--- config.mk ---
export PLATFORM = ihp-sg13g2
export DESIGN_NAME = zrb_uart_rx_os_flat
export DESIGN_NICKNAME = d
export VERILOG_FILES = /design/src/rtl/zrb_uart_rx_os_if.sv /design/src/rtl/zrb_uart_rx_os.sv /design/src/flat_wrapper.sv
export SDC_FILE = /design/constraint.sdc
export NUM_CORES = 1
export LEC_CHECK = 0
export ABC_CLOCK_PERIOD_IN_PS = 1370
export BUFFER_PORTS_ARGS = -buffer_cell sg13g2_buf_2
export CAP_MARGIN = 20
export CORE_MARGIN = 20
export CORE_UTILIZATION = 59
export DETAILED_ROUTE_END_ITERATION = 10
export GPL_ROUTABILITY_DRIVEN = 0
export PLACE_DENSITY = 0.9
export SLEW_MARGIN = 20
export SYNTH_ARGS = -nofsm -noshare
export SYNTH_HDL_FRONTEND = slang
export SYNTH_SLANG_ARGS = --single-unit
export TNS_END_PERCENT = 20
--- constraint.sdc ---
create_clock -name clk -period 1.37 [get_ports clk]
set_input_delay 0.274 -clock clk [delete_from_list [all_inputs] [get_ports clk]]
set_output_delay 0.274 -clock clk [all_outputs]
set_load 0.01 [all_outputs]
--- src/rtl/zrb_uart_rx_os_if.sv ---
// Purpose: receive-side bundle from the UART receiver to the rx FIFO write port and status logic.
// Latency: none, wires only.
// Backpressure: none; valid is a one-clk write strobe that the FIFO must accept.
interface zrb_uart_rx_os_if;
    logic [8:0] data_out;
    logic       valid;
    logic       parity_err;
    logic       frame_err;
    logic       break_det;
    logic       busy;

    modport master (
        output data_out,
        output valid,
        output parity_err,
        output frame_err,
        output break_det,
        output busy
    );

    modport slave (
        input data_out,
        input valid,
        input parity_err,
        input frame_err,
        input break_det,
        input busy
    );
endinterface

--- src/rtl/zrb_uart_rx_os.sv ---
// Purpose: oversampled UART receiver with majority vote, false-start rejection, parity, framing and break detection.
// Latency: 2 clk sync + about (frame bits - 1/2) bit periods of clk_en ticks + 1 clk to the valid strobe.
// Backpressure: none; each frame produces one valid (or break_det) pulse that the consumer must take.
module zrb_uart_rx_os #(
    parameter int    NUM_BITS   = 8,
    parameter string PARITY     = "NO",
    parameter int    STOP_BIT   = 1,
    parameter int    OVERSAMPLE = 16
) (
    input  logic             clk,
    input  logic             reset,
    input  logic             clk_en,
    input  logic             rx,
    zrb_uart_rx_os_if.master rx_if
);

    localparam int SW      = $clog2(OVERSAMPLE);
    localparam int M       = OVERSAMPLE / 2;
    localparam bit PAR_EN  = (PARITY != "NO");
    localparam bit PAR_ODD = (PARITY == "ODD");

    typedef enum logic [2:0] {
        S_IDLE,
        S_START,
        S_DATA,
        S_PARITY,
        S_STOP,
        S_BRK_WAIT
    } state_t;

    state_t        state;
    state_t        state_nxt;

    logic          rx_meta;
    logic          rx_s;
    logic          rx_prev;

    logic [SW-1:0] smp;
    logic [3:0]    bit_idx;
    logic          stop_idx;
    logic [1:0]    vote;
    logic [8:0]    shreg;
    logic          perr_lat;
    logic          ferr_lat;

    logic          start_frame;
    logic          bit_inc;
    logic          stop_inc;
    logic          fire_valid;
    logic          fire_brk;

    // First two vote samples live in the register; the third is rx_s itself on the vote clk.
    wire vote_cap  = clk_en && ((smp == SW'(M - 1)) || (smp == SW'(M)));
    wire vote_clk  = clk_en && (smp == SW'(M + 1));
    wire bit_end   = clk_en && (smp == SW'(OVERSAMPLE - 1));
    wire bit_val   = (vote[1] & vote[0]) | (vote[1] & rx_s) | (vote[0] & rx_s);
    wire fall_edge = rx_prev && !rx_s;
    wire data_zero = (shreg == 9'd0);

    // Two-flop synchroniser plus the previous synchronised level for edge detection.
    always_ff @(posedge clk or negedge reset) begin
        if (!reset) begin
            rx_meta <= 1'b1;
            rx_s    <= 1'b1;
            rx_prev <= 1'b1;
        end else begin
            rx_meta <= rx;
            rx_s    <= rx_meta;
            rx_prev <= rx_s;
        end
    end

    // State register.
    always_ff @(posedge clk or negedge reset) begin
        if (!reset) begin
            state <= S_IDLE;
        end else begin
            state <= state_nxt;
        end
    end

    // Next-state decode and per-clk control strobes for the datapath.
    always_comb begin
        state_nxt   = state;
        start_frame = 1'b0;
        bit_inc     = 1'b0;
        stop_inc    = 1'b0;
        fire_valid  = 1'b0;
        fire_brk    = 1'b0;
        unique case (state)
            S_IDLE: begin
                if (fall_edge) begin
                    state_nxt   = S_START;
                    start_frame = 1'b1;
                end
            end
            S_START: begin
                if (vote_clk && bit_val) begin
                    state_nxt = S_IDLE;
                end else if (bit_end) begin
                    state_nxt = S_DATA;
                end
            end
            S_DATA: begin
                if (bit_end) begin
                    if (bit_idx == 4'(NUM_BITS - 1)) begin
                        state_nxt = PAR_EN ? S_PARITY : S_STOP;
                    end else begin
                        bit_inc = 1'b1;
                    end
                end
            end
            S_PARITY: begin
                if (bit_end) begin
                    state_nxt = S_STOP;
                end
            end
            S_STOP: begin
                if (vote_clk && (stop_idx == 1'(STOP_BIT - 1))) begin
                    // Leave at mid-bit so a back-to-back start edge is not missed.
                    if (data_zero && !bit_val) begin
                        state_nxt = S_BRK_WAIT;
                        fire_brk  = 1'b1;
                    end else begin
                        state_nxt  = S_IDLE;
                        fire_valid = 1'b1;
                    end
                end else if (bit_end) begin
                    stop_inc = 1'b1;
                end
            end
            S_BRK_WAIT: begin
                if (rx_s) begin
                    state_nxt = S_IDLE;
                end
            end
            default: begin
                state_nxt = S_IDLE;
            end
        endcase
    end

    // Sample counter, vote samples and bit/stop indices; all frozen between clk_en ticks.
    always_ff @(posedge clk or negedge reset) begin
        if (!reset) begin
            smp      <= '0;
            vote     <= 2'b11;
            bit_idx  <= '0;
            stop_idx <= 1'b0;
        end else begin
            if (start_frame || (state_nxt == S_IDLE) || (state_nxt == S_BRK_WAIT)) begin
                smp <= '0;
            end else if (clk_en) begin
                smp <= (smp == SW'(OVERSAMPLE - 1)) ? '0 : smp + 1'b1;
            end
            if (vote_cap) begin
                vote <= {vote[0], rx_s};
            end
            if (start_frame) begin
                bit_idx  <= '0;
                stop_idx <= 1'b0;
            end else begin
                if (bit_inc) begin
                    bit_idx <= bit_idx + 1'b1;
                end
                if (stop_inc) begin
                    stop_idx <= 1'b1;
                end
            end
        end
    end

    // Shift register and internal parity/framing latches for the frame in flight.
    always_ff @(posedge clk or negedge reset) begin
        if (!reset) begin
            shreg    <= '0;
            perr_lat <= 1'b0;
            ferr_lat <= 1'b0;
        end else if (start_frame) begin
            shreg    <= '0;
            perr_lat <= 1'b0;
            ferr_lat <= 1'b0;
        end else if (vote_clk) begin
            if (state == S_DATA) begin
                shreg[bit_idx] <= bit_val;
            end
            if (state == S_PARITY) begin
                perr_lat <= (^shreg) ^ bit_val ^ PAR_ODD;
            end
            if ((state == S_STOP) && !bit_val) begin
                ferr_lat <= 1'b1;
            end
        end
    end

    // Output word and flags load together on valid and hold until the next valid.
    always_ff @(posedge clk or negedge reset) begin
        if (!reset) begin
            rx_if.data_out   <= '0;
            rx_if.valid      <= 1'b0;
            rx_if.parity_err <= 1'b0;
            rx_if.frame_err  <= 1'b0;
            rx_if.break_det  <= 1'b0;
        end else begin
            rx_if.valid     <= fire_valid;
            rx_if.break_det <= fire_brk;
            if (fire_valid) begin
                rx_if.data_out   <= shreg;
                rx_if.parity_err <= perr_lat;
                rx_if.frame_err  <= ferr_lat | !bit_val;
            end
        end
    end

    assign rx_if.busy = (state != S_IDLE);

endmodule

--- src/flat_wrapper.sv ---
// flat-port wrapper written by rule: the top's interface ports become plain ports
module zrb_uart_rx_os_flat 
#(
    parameter int    NUM_BITS   = 8,
    parameter string PARITY     = "  ",
    parameter int    STOP_BIT   = 1,
    parameter int    OVERSAMPLE = 16
)
  (clk, reset, clk_en, rx, rx_if_data_out, rx_if_valid, rx_if_parity_err, rx_if_frame_err, rx_if_break_det, rx_if_busy);
  zrb_uart_rx_os_if rx_if_i ();
  input  logic clk;
  input  logic reset;
  input  logic clk_en;
  input  logic rx;
  output wire logic [$bits(rx_if_i.data_out)-1:0] rx_if_data_out;
  output wire logic [$bits(rx_if_i.valid)-1:0] rx_if_valid;
  output wire logic [$bits(rx_if_i.parity_err)-1:0] rx_if_parity_err;
  output wire logic [$bits(rx_if_i.frame_err)-1:0] rx_if_frame_err;
  output wire logic [$bits(rx_if_i.break_det)-1:0] rx_if_break_det;
  output wire logic [$bits(rx_if_i.busy)-1:0] rx_if_busy;
  assign rx_if_data_out = rx_if_i.data_out;
  assign rx_if_valid = rx_if_i.valid;
  assign rx_if_parity_err = rx_if_i.parity_err;
  assign rx_if_frame_err = rx_if_i.frame_err;
  assign rx_if_break_det = rx_if_i.break_det;
  assign rx_if_busy = rx_if_i.busy;
  zrb_uart_rx_os #(.NUM_BITS(NUM_BITS), .PARITY(PARITY), .STOP_BIT(STOP_BIT), .OVERSAMPLE(OVERSAMPLE)) u_core (.clk(clk), .reset(reset), .clk_en(clk_en), .rx(rx), .rx_if(rx_if_i));
endmodule
==> reports/metrics.yaml, run 1 <==
status:
  status: "finished clean"
drt:
  vias: 1668
  routed_wl_um: 6430
  via_per_inst: 6.52
  drc: 0
  ant_nets: 0
  routedWlPerCell_um: 25.1
  drt_pre_antenna_iters: 5
  drt_iter0_markers: 104
critical_path:
  critPathKind: "reg -> reg"
  reg2reg_from: "u_core.shreg[2]"
  end_kind: "register"
  cp.arrival_ps: 1360
  r2r_end: "u_core.rx_if.data_out[0]"
  path_max_fanout: 8
  startpoint: "u_core.shreg[2]"
  cp-start-kind: "register"
  worstPathRequired_ps: 1470
  reg2reg_setup_slack_ps: 110
  r2r_cells: 6
min_path:
  worstHoldStart: "rx"
  hp-class: "in -> reg"
  whs_path_depth: 2
  min_to: "u_core.rx_meta"
power:
  p_per_area_mw_per_mm2: 643
  max-vdd-ir-drop_mv: 4.72
  cellLeakagePower_nw: 140
finish:
  syn_to_final_growth_pct: 9.83
  drive_above_1_share_pct: 19.5
  final_nets: 255
  final_cell_mix: "dfrbpq_1, buf_2, buf_1"
  diodes: 0
  multiInputGateArea_sq_mm: 0.00178
  num-fill-cells: 261
  register_area_sq_mm: 0.00201
  layout_commonest_cell: "dfrbpq_1"
yosys:
  ys_types: 35
  synth-seq-cells: 41
  synthCells: 208
  yosys_warnings: 1
  avgSynthCellArea_sq_um: 19.1
  synth.net_count: 212
  ys_seq_area_share_pct: 50.6
  syn_area_sq_mm: 0.00397
grt:
  grt_pass1_vias: 1667
  grt_usage_pct: 6.60
  overflow: 0
  grt_pass1_wl_um: 10600
  antenna_found_initial: 0
  grt_max_degree: 9
clock_network:
  worstSkewPairLatency_ps: 220
  htreeDepth: 3
  cts.path.max_buffers: 2
  numCtsBuffers: 9
  path_clk_slew_ps: 40
  root_buffer: "buf_4"
  cts_sinks: 41
  cts_tree: "built"
sta:
  rsz0062_at_grt: "false"
  whs_ps: 157
  worst_pin_slew_ps: 334
  hold_violations: 0
  drv_fanout: 0
  timing.fmax_mhz: 793
  period_share_pct: 92.0
  fin_skew_ps: 5.13
  relSlewSlack_pct: 86.7
  setup_tns_ps: 0
  min_period_ps: 1260
  setup_viol: 0
  final_max_slew_viol_count: 0
floorplanning:
  rows: 20
  core_region_area_sq_mm: 0.00617
  dieArea_sq_mm: 0.0149
  start_util_pct: 64.3
  ios: 18
  die_w_um: 122
  die_h_um: 122
  tapCellCount: 0
placement:
  io_buffer_count: 17
  hpwl_um: 5040
job:
  drv_cap: 0
==> cells by family (layout without fill, tap and decap cells) <==
group	after synthesis	count (layout)	synth area share, %
AOI/OAI and AO/OA	28	28	7.91
DFF	41	41	50.6
and+or+nand+nor	93	93	25.5
xor gates and xnor gates	11	11	4.02
muxes	16	16	7.36
buffers and inverters	19	67	4.57
==> registers in the layout (all words and copies together) (netlist names), 2 cells and up <==
| name | flops |
|---|---|
| u_core.shreg | 9 |
| u_core.smp | 4 |
| u_core.state | 3 |
| u_core.vote | 2 |
| u_core.bit_idx | 4 |
| u_core.rx_if.data_out | 9 |
==> stage by stage <==
stage / setup WS, ps / instances / total power [mW] / cell area [sq um] / utilization [%]
CTS: 87.1 / 252 / 2.82 / 4330 / 70.2
finish: 109 / 256 / 2.80 / 4360 / 70.6
floorplan: 212 / 208 / 2.19 / 3970 / -
global placement: 89.1 / 236 / 2.27 / 4160 / 67.4
global route: 3.38 / 256 / 2.93 / 4360 / 70.6
detailed placement: 41.3 / 236 / 2.29 / 4160 / 67.4
==> Yosys cell counts <==
| cell | count | share of area, % |
|---|---|---|
| dfrbpq_1 | 41 | 51 |
| xor2_1 | 3 | 1.1 |
| nor2b_1 | 3 | 0.69 |
| nand3_1 | 6 | 1.4 |
| nand3b_1 | 1 | 0.32 |
| nand2_2 | 3 | 0.82 |
| nor4_2 | 10 | 5.5 |
| mux2_1 | 15 | 6.9 |
| nor4_1 | 3 | 0.82 |
| nor2b_2 | 1 | 0.32 |
| a22oi_1 | 1 | 0.27 |
| a221oi_1 | 10 | 3.7 |
| and2_1 | 5 | 1.1 |
| buf_1 | 3 | 0.55 |
| nand4_1 | 7 | 1.9 |
| inv_1 | 11 | 1.5 |
| nor2_2 | 1 | 0.27 |
| buf_8 | 3 | 1.8 |
| nor3_1 | 6 | 1.4 |
| and3_1 | 1 | 0.32 |
| o21ai_1 | 9 | 2.1 |
| or2_2 | 2 | 0.55 |
| or3_1 | 2 | 0.64 |
| buf_4 | 2 | 0.73 |
| or4_1 | 2 | 0.73 |
| nand2b_1 | 10 | 2.3 |
| a21oi_1 | 7 | 1.6 |
| nor3_2 | 2 | 0.82 |
| nand2_1 | 7 | 1.3 |
| and4_1 | 2 | 0.73 |
| a21o_1 | 1 | 0.32 |
| nor2_1 | 16 | 2.9 |
| xnor2_1 | 8 | 2.9 |
| mux2_2 | 1 | 0.50 |
| or2_1 | 3 | 0.69 |
==> how the worst max path moves through the flow <==
stage	endpoint	slack, ps	depth (start not counted)
floorplan	u_core.smp[0]	210	5
finish	u_core.rx_if.data_out[0]	110	6
CTS	u_core.rx_if.data_out[0]	90	6
detailed placement	u_core.shreg[2]	40	7
global route	u_core.shreg[8]	3	6
global placement	u_core.shreg[2]	90	7
==> where the power goes <==
group | internal [mW] | switching (mW) | total [mW]
clock | 0.257 | 0.274 | 0.531
sequential | 1.77 | 0.0898 | 1.86
combinational | 0.158 | 0.259 | 0.417
total | 2.18 | 0.623 | 2.80
==> per-layer routing <==
metal   vias up  routed length (um)  global-route usage (%)
Metal1      874                   -                       -
Metal2      745                3430                    17.9
Metal3       46                2650                    9.57
Metal4        3                 322                       0
Metal5        -                  25                       0
==> timing repair <==
item                                    4_1_cts  5_1_grt
hold buffers                                  0        0
endpoints found under the setup margin        0        6
resized for setup                             0        0
setup buffers                                 0        4
==> critical path: stages, from the launching register on <==
cell	delay [ps]
dfrbpq_1	220
nor4_1	160
nand3_1	170
o21ai_1	160
or2_2	170
buf_8	100
mux2_1	160
==> layout make-up <==
class                           count  area share (%)
Clock buffer                        9            3.00
Timing Repair Buffer               40            7.87
Clock inverter                      7           0.874
Multi-Input combinational cell    148            40.8
Inverter                           11            1.37
Sequential cell                    41            46.1
No activity file was read; power rests on OpenSTA's default activity.
==> run 2, diff against run 1 <==
==> constraint.sdc (replaced) <==
create_clock -name clk -period 1.37 [get_ports clk]
set_input_delay 0.0685 -clock clk [delete_from_list [all_inputs] [get_ports clk]]
set_output_delay 0.0685 -clock clk [all_outputs]
set_load 0.01 [all_outputs]
==> reports/metrics.yaml, run 2 (synthesis results as in run 1) <==
finish:
  top_regs: "u_core.rx_if.data_out x9, u_core.shreg x9"
  register_area_sq_mm: 0.00201  # about the same
  drive_above_1_share_pct: 20.2  # +0.71 points
  layout_commonest_cell: "dfrbpq_1"
  num-fill-cells: 252  # -3.4%
  final_nets: 251  # -1.6%
  final_cell_mix: "dfrbpq_1, buf_2, inv_1"
  multiInputGateArea_sq_mm: 0.00178  # unchanged
  syn_to_final_growth_pct: 9.14
  diodes: 0  # unchanged
critical_path:
  cp.arrival_ps: 1410  # +50 ps
  worstPathRequired_ps: 1480  # about the same
  cp-start-kind: "register"
  path_max_fanout: 8  # unchanged
  max_stage_delay_ps: 210  # about the same
  crit_family: "simple AND/OR/NAND/NOR gates"
  cp.buffers_inverters: 1  # unchanged
  critPathKind: "reg -> reg"
  cp_cell_sequence: "nor4_1 -> nand3_1 -> o21ai_1 -> or2_2 -> buf_4 -> mux2_1"
  end_kind: "register"
  critical-path-slowest-cell: "dfrbpq_1"
grt:
  grt_usage_pct: 6.51  # -0.092 points
  grt_pass1_wl_um: 10500  # -0.27%
  grt_pass1_vias: 1670  # +0.18%
  antenna_found_initial: 0  # unchanged
  grt_max_degree: 9  # unchanged
  overflow: 0  # unchanged
floorplanning:
  start_util_pct: 64.3  # unchanged
  ios: 18  # unchanged
  core_region_area_sq_mm: 0.00617  # unchanged
  die_h_um: 122  # unchanged
  die_w_um: 122  # unchanged
  rows: 20  # unchanged
  dieArea_sq_mm: 0.0149  # unchanged
  tapCellCount: 0  # unchanged
power:
  max-vdd-ir-drop_mv: 3.85  # -18%
  cellLeakagePower_nw: 144  # +2.5%
  p_per_area_mw_per_mm2: 649  # +0.87%
  power_mw: 2.81  # +0.24%
clock_network:
  numCtsBuffers: 9  # unchanged
  cts_tree: "built"
  worstSkewPairLatency_ps: 230  # about the same
  cts_setup_buffers: 0  # unchanged
  cts_sinks: 41  # unchanged
  htreeDepth: 3  # unchanged
  cts.path.max_buffers: 2  # unchanged
  root_buffer: "buf_4"
  path_clk_slew_ps: 40  # about the same
sta:
  period_share_pct: 94.9  # +2.9 points
  timing.fmax_mhz: 769  # -3.0%
  worst_pin_slew_ps: 315  # -18.9 ps
  fin_skew_ps: 3.64  # -1.49 ps
  drv_fanout: 0  # unchanged
  rsz0062_at_grt: "false"
  setup_tns_ps: 0  # unchanged
  relSlewSlack_pct: 87.4  # +0.75 points
  hold_violations: 0  # unchanged
  final_max_slew_viol_count: 0  # unchanged
  setup_viol: 0  # unchanged
  min_period_ps: 1300  # +39.3 ps
drt:
  drt_iter0_markers: 163  # +57%
  drc: 0  # unchanged
  via_per_inst: 6.46  # -0.79%
  vias: 1629  # -2.3%
  ant_nets: 0  # unchanged
  routedWlPerCell_um: 25.9  # +3.2%
  routed_wl_um: 6530  # +1.6%
  drt_pre_antenna_iters: 4  # -1
placement:
  hpwl_um: 4840  # -4.0%
  io_buffer_count: 17  # unchanged
status:
  status: "finished clean"
min_path:
  hp-class: "in -> async"
job:
  drv_cap: 0  # unchanged
==> run 2: cell types whose count changed in the layout (fill, tap and decap cells not counted), sizes merged <==
| cell | previous run | this run |
|---|---|---|
| buf | 49 | 44 |
| dlygate4sd3 | 0 | 1 |
==> run 2: timing repair <==
item,in CTS,in global routing
endpoints found under the setup margin,0,10
hold buffers,1,0
resized for setup,0,3
hold endpoints to repair,1,0
==> run 2: power breakdown <==
group,total (mW),internal (mW),switching (mW)
Sequential,1.86,1.77,0.0933
Combinational,0.414,0.162,0.252
Clock,0.534,0.256,0.278
==> run 2: worst paths after layout <==
path,start,to,slack [ps],depth (start not counted)
setup / recovery,u_core.shreg[4],u_core.rx_if.data_out[4],70,6
hold / removal,reset,u_core.bit_idx[1],90,1
setup reg to reg,u_core.shreg[4],u_core.rx_if.data_out[4],70,6
hold reg to reg,u_core.rx_meta,u_core.rx_s,200,0
max in group asynchronous,reset,u_core.shreg[0],900,3
min in group clk,clk_en,u_core.smp[0],150,4
==> run 2: final cells by class <==
type | instances | area share, %
sequential | 41 | 46.4
multi-input combinational | 148 | 41.1
timing repair buffer | 36 | 7.25
clock buffer | 9 | 3.02
inverter | 11 | 1.38
clock inverter | 7 | 0.880
==> run 2: metal layers <==
metal	global-route usage [%]	wire, um	up-vias
Metal1	-	-	865
Metal2	16.7	3520	727
Metal3	10.1	2780	37
Metal4	0.0651	228	0
Metal5	0	0	-
==> run 2: metrics by stage <==
step | std cells | hold WS [ps] | setup WS [ps] | util (%) | cell area, sq um
after floorplan | 208 | 119 | 222 | - | 3970
after global placement | 235 | 178 | 134 | 67.1 | 4140
after detailed placement | 235 | 180 | 94.8 | 67.1 | 4140
after CTS | 252 | 86.7 | 32.2 | 70.1 | 4320
after global routing | 252 | 79.5 | 17.9 | 70.2 | 4330
final | 252 | 85.4 | 70.0 | 70.2 | 4330
==> run 3, diff against run 2 <==
Settings changed: CELL_PAD_IN_SITES_DETAIL_PLACEMENT set to 2, CELL_PAD_IN_SITES_GLOBAL_PLACEMENT set to 2, CORE_UTILIZATION 59 to 42.
==> reports/metrics.yaml, run 3 (synthesis results as in run 1) <==
critical_path:
  critPathKind: "reg -> reg"
  worstPathRequired_ps: 1450  # -30 ps
  cp-start-kind: "register"
  r2r_cells: 6  # unchanged
  reg2reg_setup_slack_ps: 70  # about the same
  crit_end: "u_core.shreg[6]"
  cp.arrival_ps: 1380  # -30 ps
  path_max_fanout: 8  # unchanged
  r2r_end: "u_core.shreg[6]"
  startpoint: "u_core.smp[3]"
  end_kind: "register"
  reg2reg_from: "u_core.smp[3]"
clock_network:
  path_clk_slew_ps: 50  # about the same
  cts_tree: "built"
  cts_sinks: 41  # unchanged
  htreeDepth: 3  # unchanged
  worstSkewPairLatency_ps: 230  # about the same
  root_buffer: "buf_4"
  numCtsBuffers: 9  # unchanged
  cts.path.max_buffers: 2  # unchanged
power:
  power.internal_mw: 2.19  # about the same
  cellLeakagePower_nw: 313  # +120%
  max-vdd-ir-drop_mv: 3.73  # -3.1%
  p_per_area_mw_per_mm2: 656  # +1.0%
  clockPowerShare_pct: 18.9  # about the same
  combPwrFrac_pct: 16.3  # +1.6 points
  power_frac_seq_pct: 64.7  # -1.6 points
  power_mw: 2.87  # +2.1%
  swShare_pct: 23.7  # +1.5 points
  switchingPower_mw: 0.680  # +9.2%
sta:
  min_period_ps: 1300  # -2.58 ps
  relSlewSlack_pct: 84.7  # -2.7 points
  drv_fanout: 0  # unchanged
  setup_viol: 0  # unchanged
  fin_skew_ps: 7.35  # +3.71 ps
  timing.fmax_mhz: 771  # +0.20%
  worst_pin_slew_ps: 384  # +68.9 ps
  rsz0062_at_grt: "true"
  period_share_pct: 94.7  # -0.19 points
  fin_ws_ps: 72.6  # +2.58 ps
  final_max_slew_viol_count: 0  # unchanged
  hold_violations: 0  # unchanged
finish:
  final_core_util_pct: 47.8  # -22 points
  final_cell_mix: "dfrbpq_1, buf_2, buf_1"
  layoutNonFillerInstCount: 256  # +1.6%
  diodes: 0  # unchanged
  syn_to_final_growth_pct: 10.3
  final_nets: 255  # +1.6%
  layout_commonest_cell: "dfrbpq_1"
  fin_area_sq_mm: 0.00438  # +1.0%
  drive_above_1_share_pct: 20.3  # +0.074 points
  top_regs: "u_core.rx_if.data_out x9, u_core.shreg x9"
grt:
  grt_max_degree: 9  # unchanged
  grt_pass1_wl_um: 13100  # +25%
  grt_pass1_vias: 1924  # +15%
  grt_usage_pct: 6.20  # -0.31 points
  antenna_found_initial: 0  # unchanged
  overflow: 0  # unchanged
floorplanning:
  die_w_um: 137  # +12%
  start_util_pct: 43.3  # -21 points
  core_region_area_sq_mm: 0.00916  # +49%
  ios: 18  # unchanged
  dieArea_sq_mm: 0.0188  # +26%
  tapCellCount: 0  # unchanged
  die_h_um: 137  # +12%
  rows: 25  # +25%
min_path:
  hp-class: "in -> async"
drt:
  metal3_length_um: 3320  # +19%
  via_per_inst: 7.03  # +8.7%
  wl_metal4_um: 148  # -35%
  drt_pre_antenna_iters: 5  # +1
  drt_iter0_markers: 104  # -36%
  wirelength_metal2_um: 4820  # +37%
  vias: 1799  # +10%
  routed_wl_um: 8290  # +27%
  drc: 0  # unchanged
  ant_nets: 0  # unchanged
  routedWlPerCell_um: 32.4  # +25%
placement:
  hpwl_um: 6330  # +31%
  dp_cells: 238  # +1.3%
  io_buffer_count: 17  # unchanged
  dpl-instance-area_sq_mm: 0.00416  # +0.66%
  pre_cts_slack_ps: -2.50  # -97.3 ps
status:
  status: "finished clean"
job:
  drv_cap: 0  # unchanged
## run 3: layer usage
| layer | up-vias | global-route usage (%) | part of all wire (%) |
|---|---|---|---|
| Metal5 | - | 0 | 0 |
| Metal2 | 883 | 16.8 | 58 |
| Metal1 | 874 | - | - |
| Metal4 | 0 | 0 | 1.8 |
| Metal3 | 42 | 9.02 | 40 |
## run 3: worst min path at each step
stage	startpoint	endpoint	slack, ps	cells after the start
after floorplan	rx	u_core.rx_meta	120	1
after detailed placement	rx	u_core.rx_meta	190	2
final	reset	u_core.shreg[6]	90	1
after CTS	reset	u_core.shreg[6]	80	1
after global placement	rx	u_core.rx_meta	180	2
after global routing	reset	u_core.shreg[6]	70	1
## run 3: power by group through the flow
| stage | clock network, mW | registers, mW | logic (mW) |
|---|---|---|---|
| after floorplan | 0 | 1.84 | 0.349 |
| after global placement | 0 | 1.87 | 0.424 |
| after detailed placement | 0 | 1.87 | 0.451 |
| after CTS | 0.554 | 1.85 | 0.459 |
| after global routing | 0.598 | 1.87 | 0.515 |
| final | 0.544 | 1.86 | 0.468 |
## run 3: timing repair
action | in CTS | in global routing
setup endpoints to repair | 1 | 12
setup buffers | 0 | 1
gates cloned | 0 | 0
resized for setup | 1 | 2
hold buffers | 1 | 0
endpoints found under the hold margin | 1 | 0
pin swaps | 0 | 2
## run 3: through the flow
stage | hold slack (ps) | setup TNS (ps)
6_report | 85.9 | 0
5_1_grt | 69.0 | -46.5
4_1_cts | 84.7 | 0
3_5_place_dp | 187 | -2.50
3_3_place_gp | 182 | 0
2_1_floorplan | 119 | 0
## run 3: critical path, stage by stage, from the launching register on
cell and delay [ps]:
dfrbpq_1 240, nand2b_1 130, or3_1 230, buf_2 170, nor4_2 200, nor2_1 70
a221oi_1 110
## run 3: final cells by class
cell class,instances,area (sq um)
Clock buffer,9,131
Inverter,11,59.9
Fill cell,580,4790
Clock inverter,7,38.1
Timing Repair Buffer,40,341
Multi-Input combinational cell,148,1800
Sequential cell,41,2010
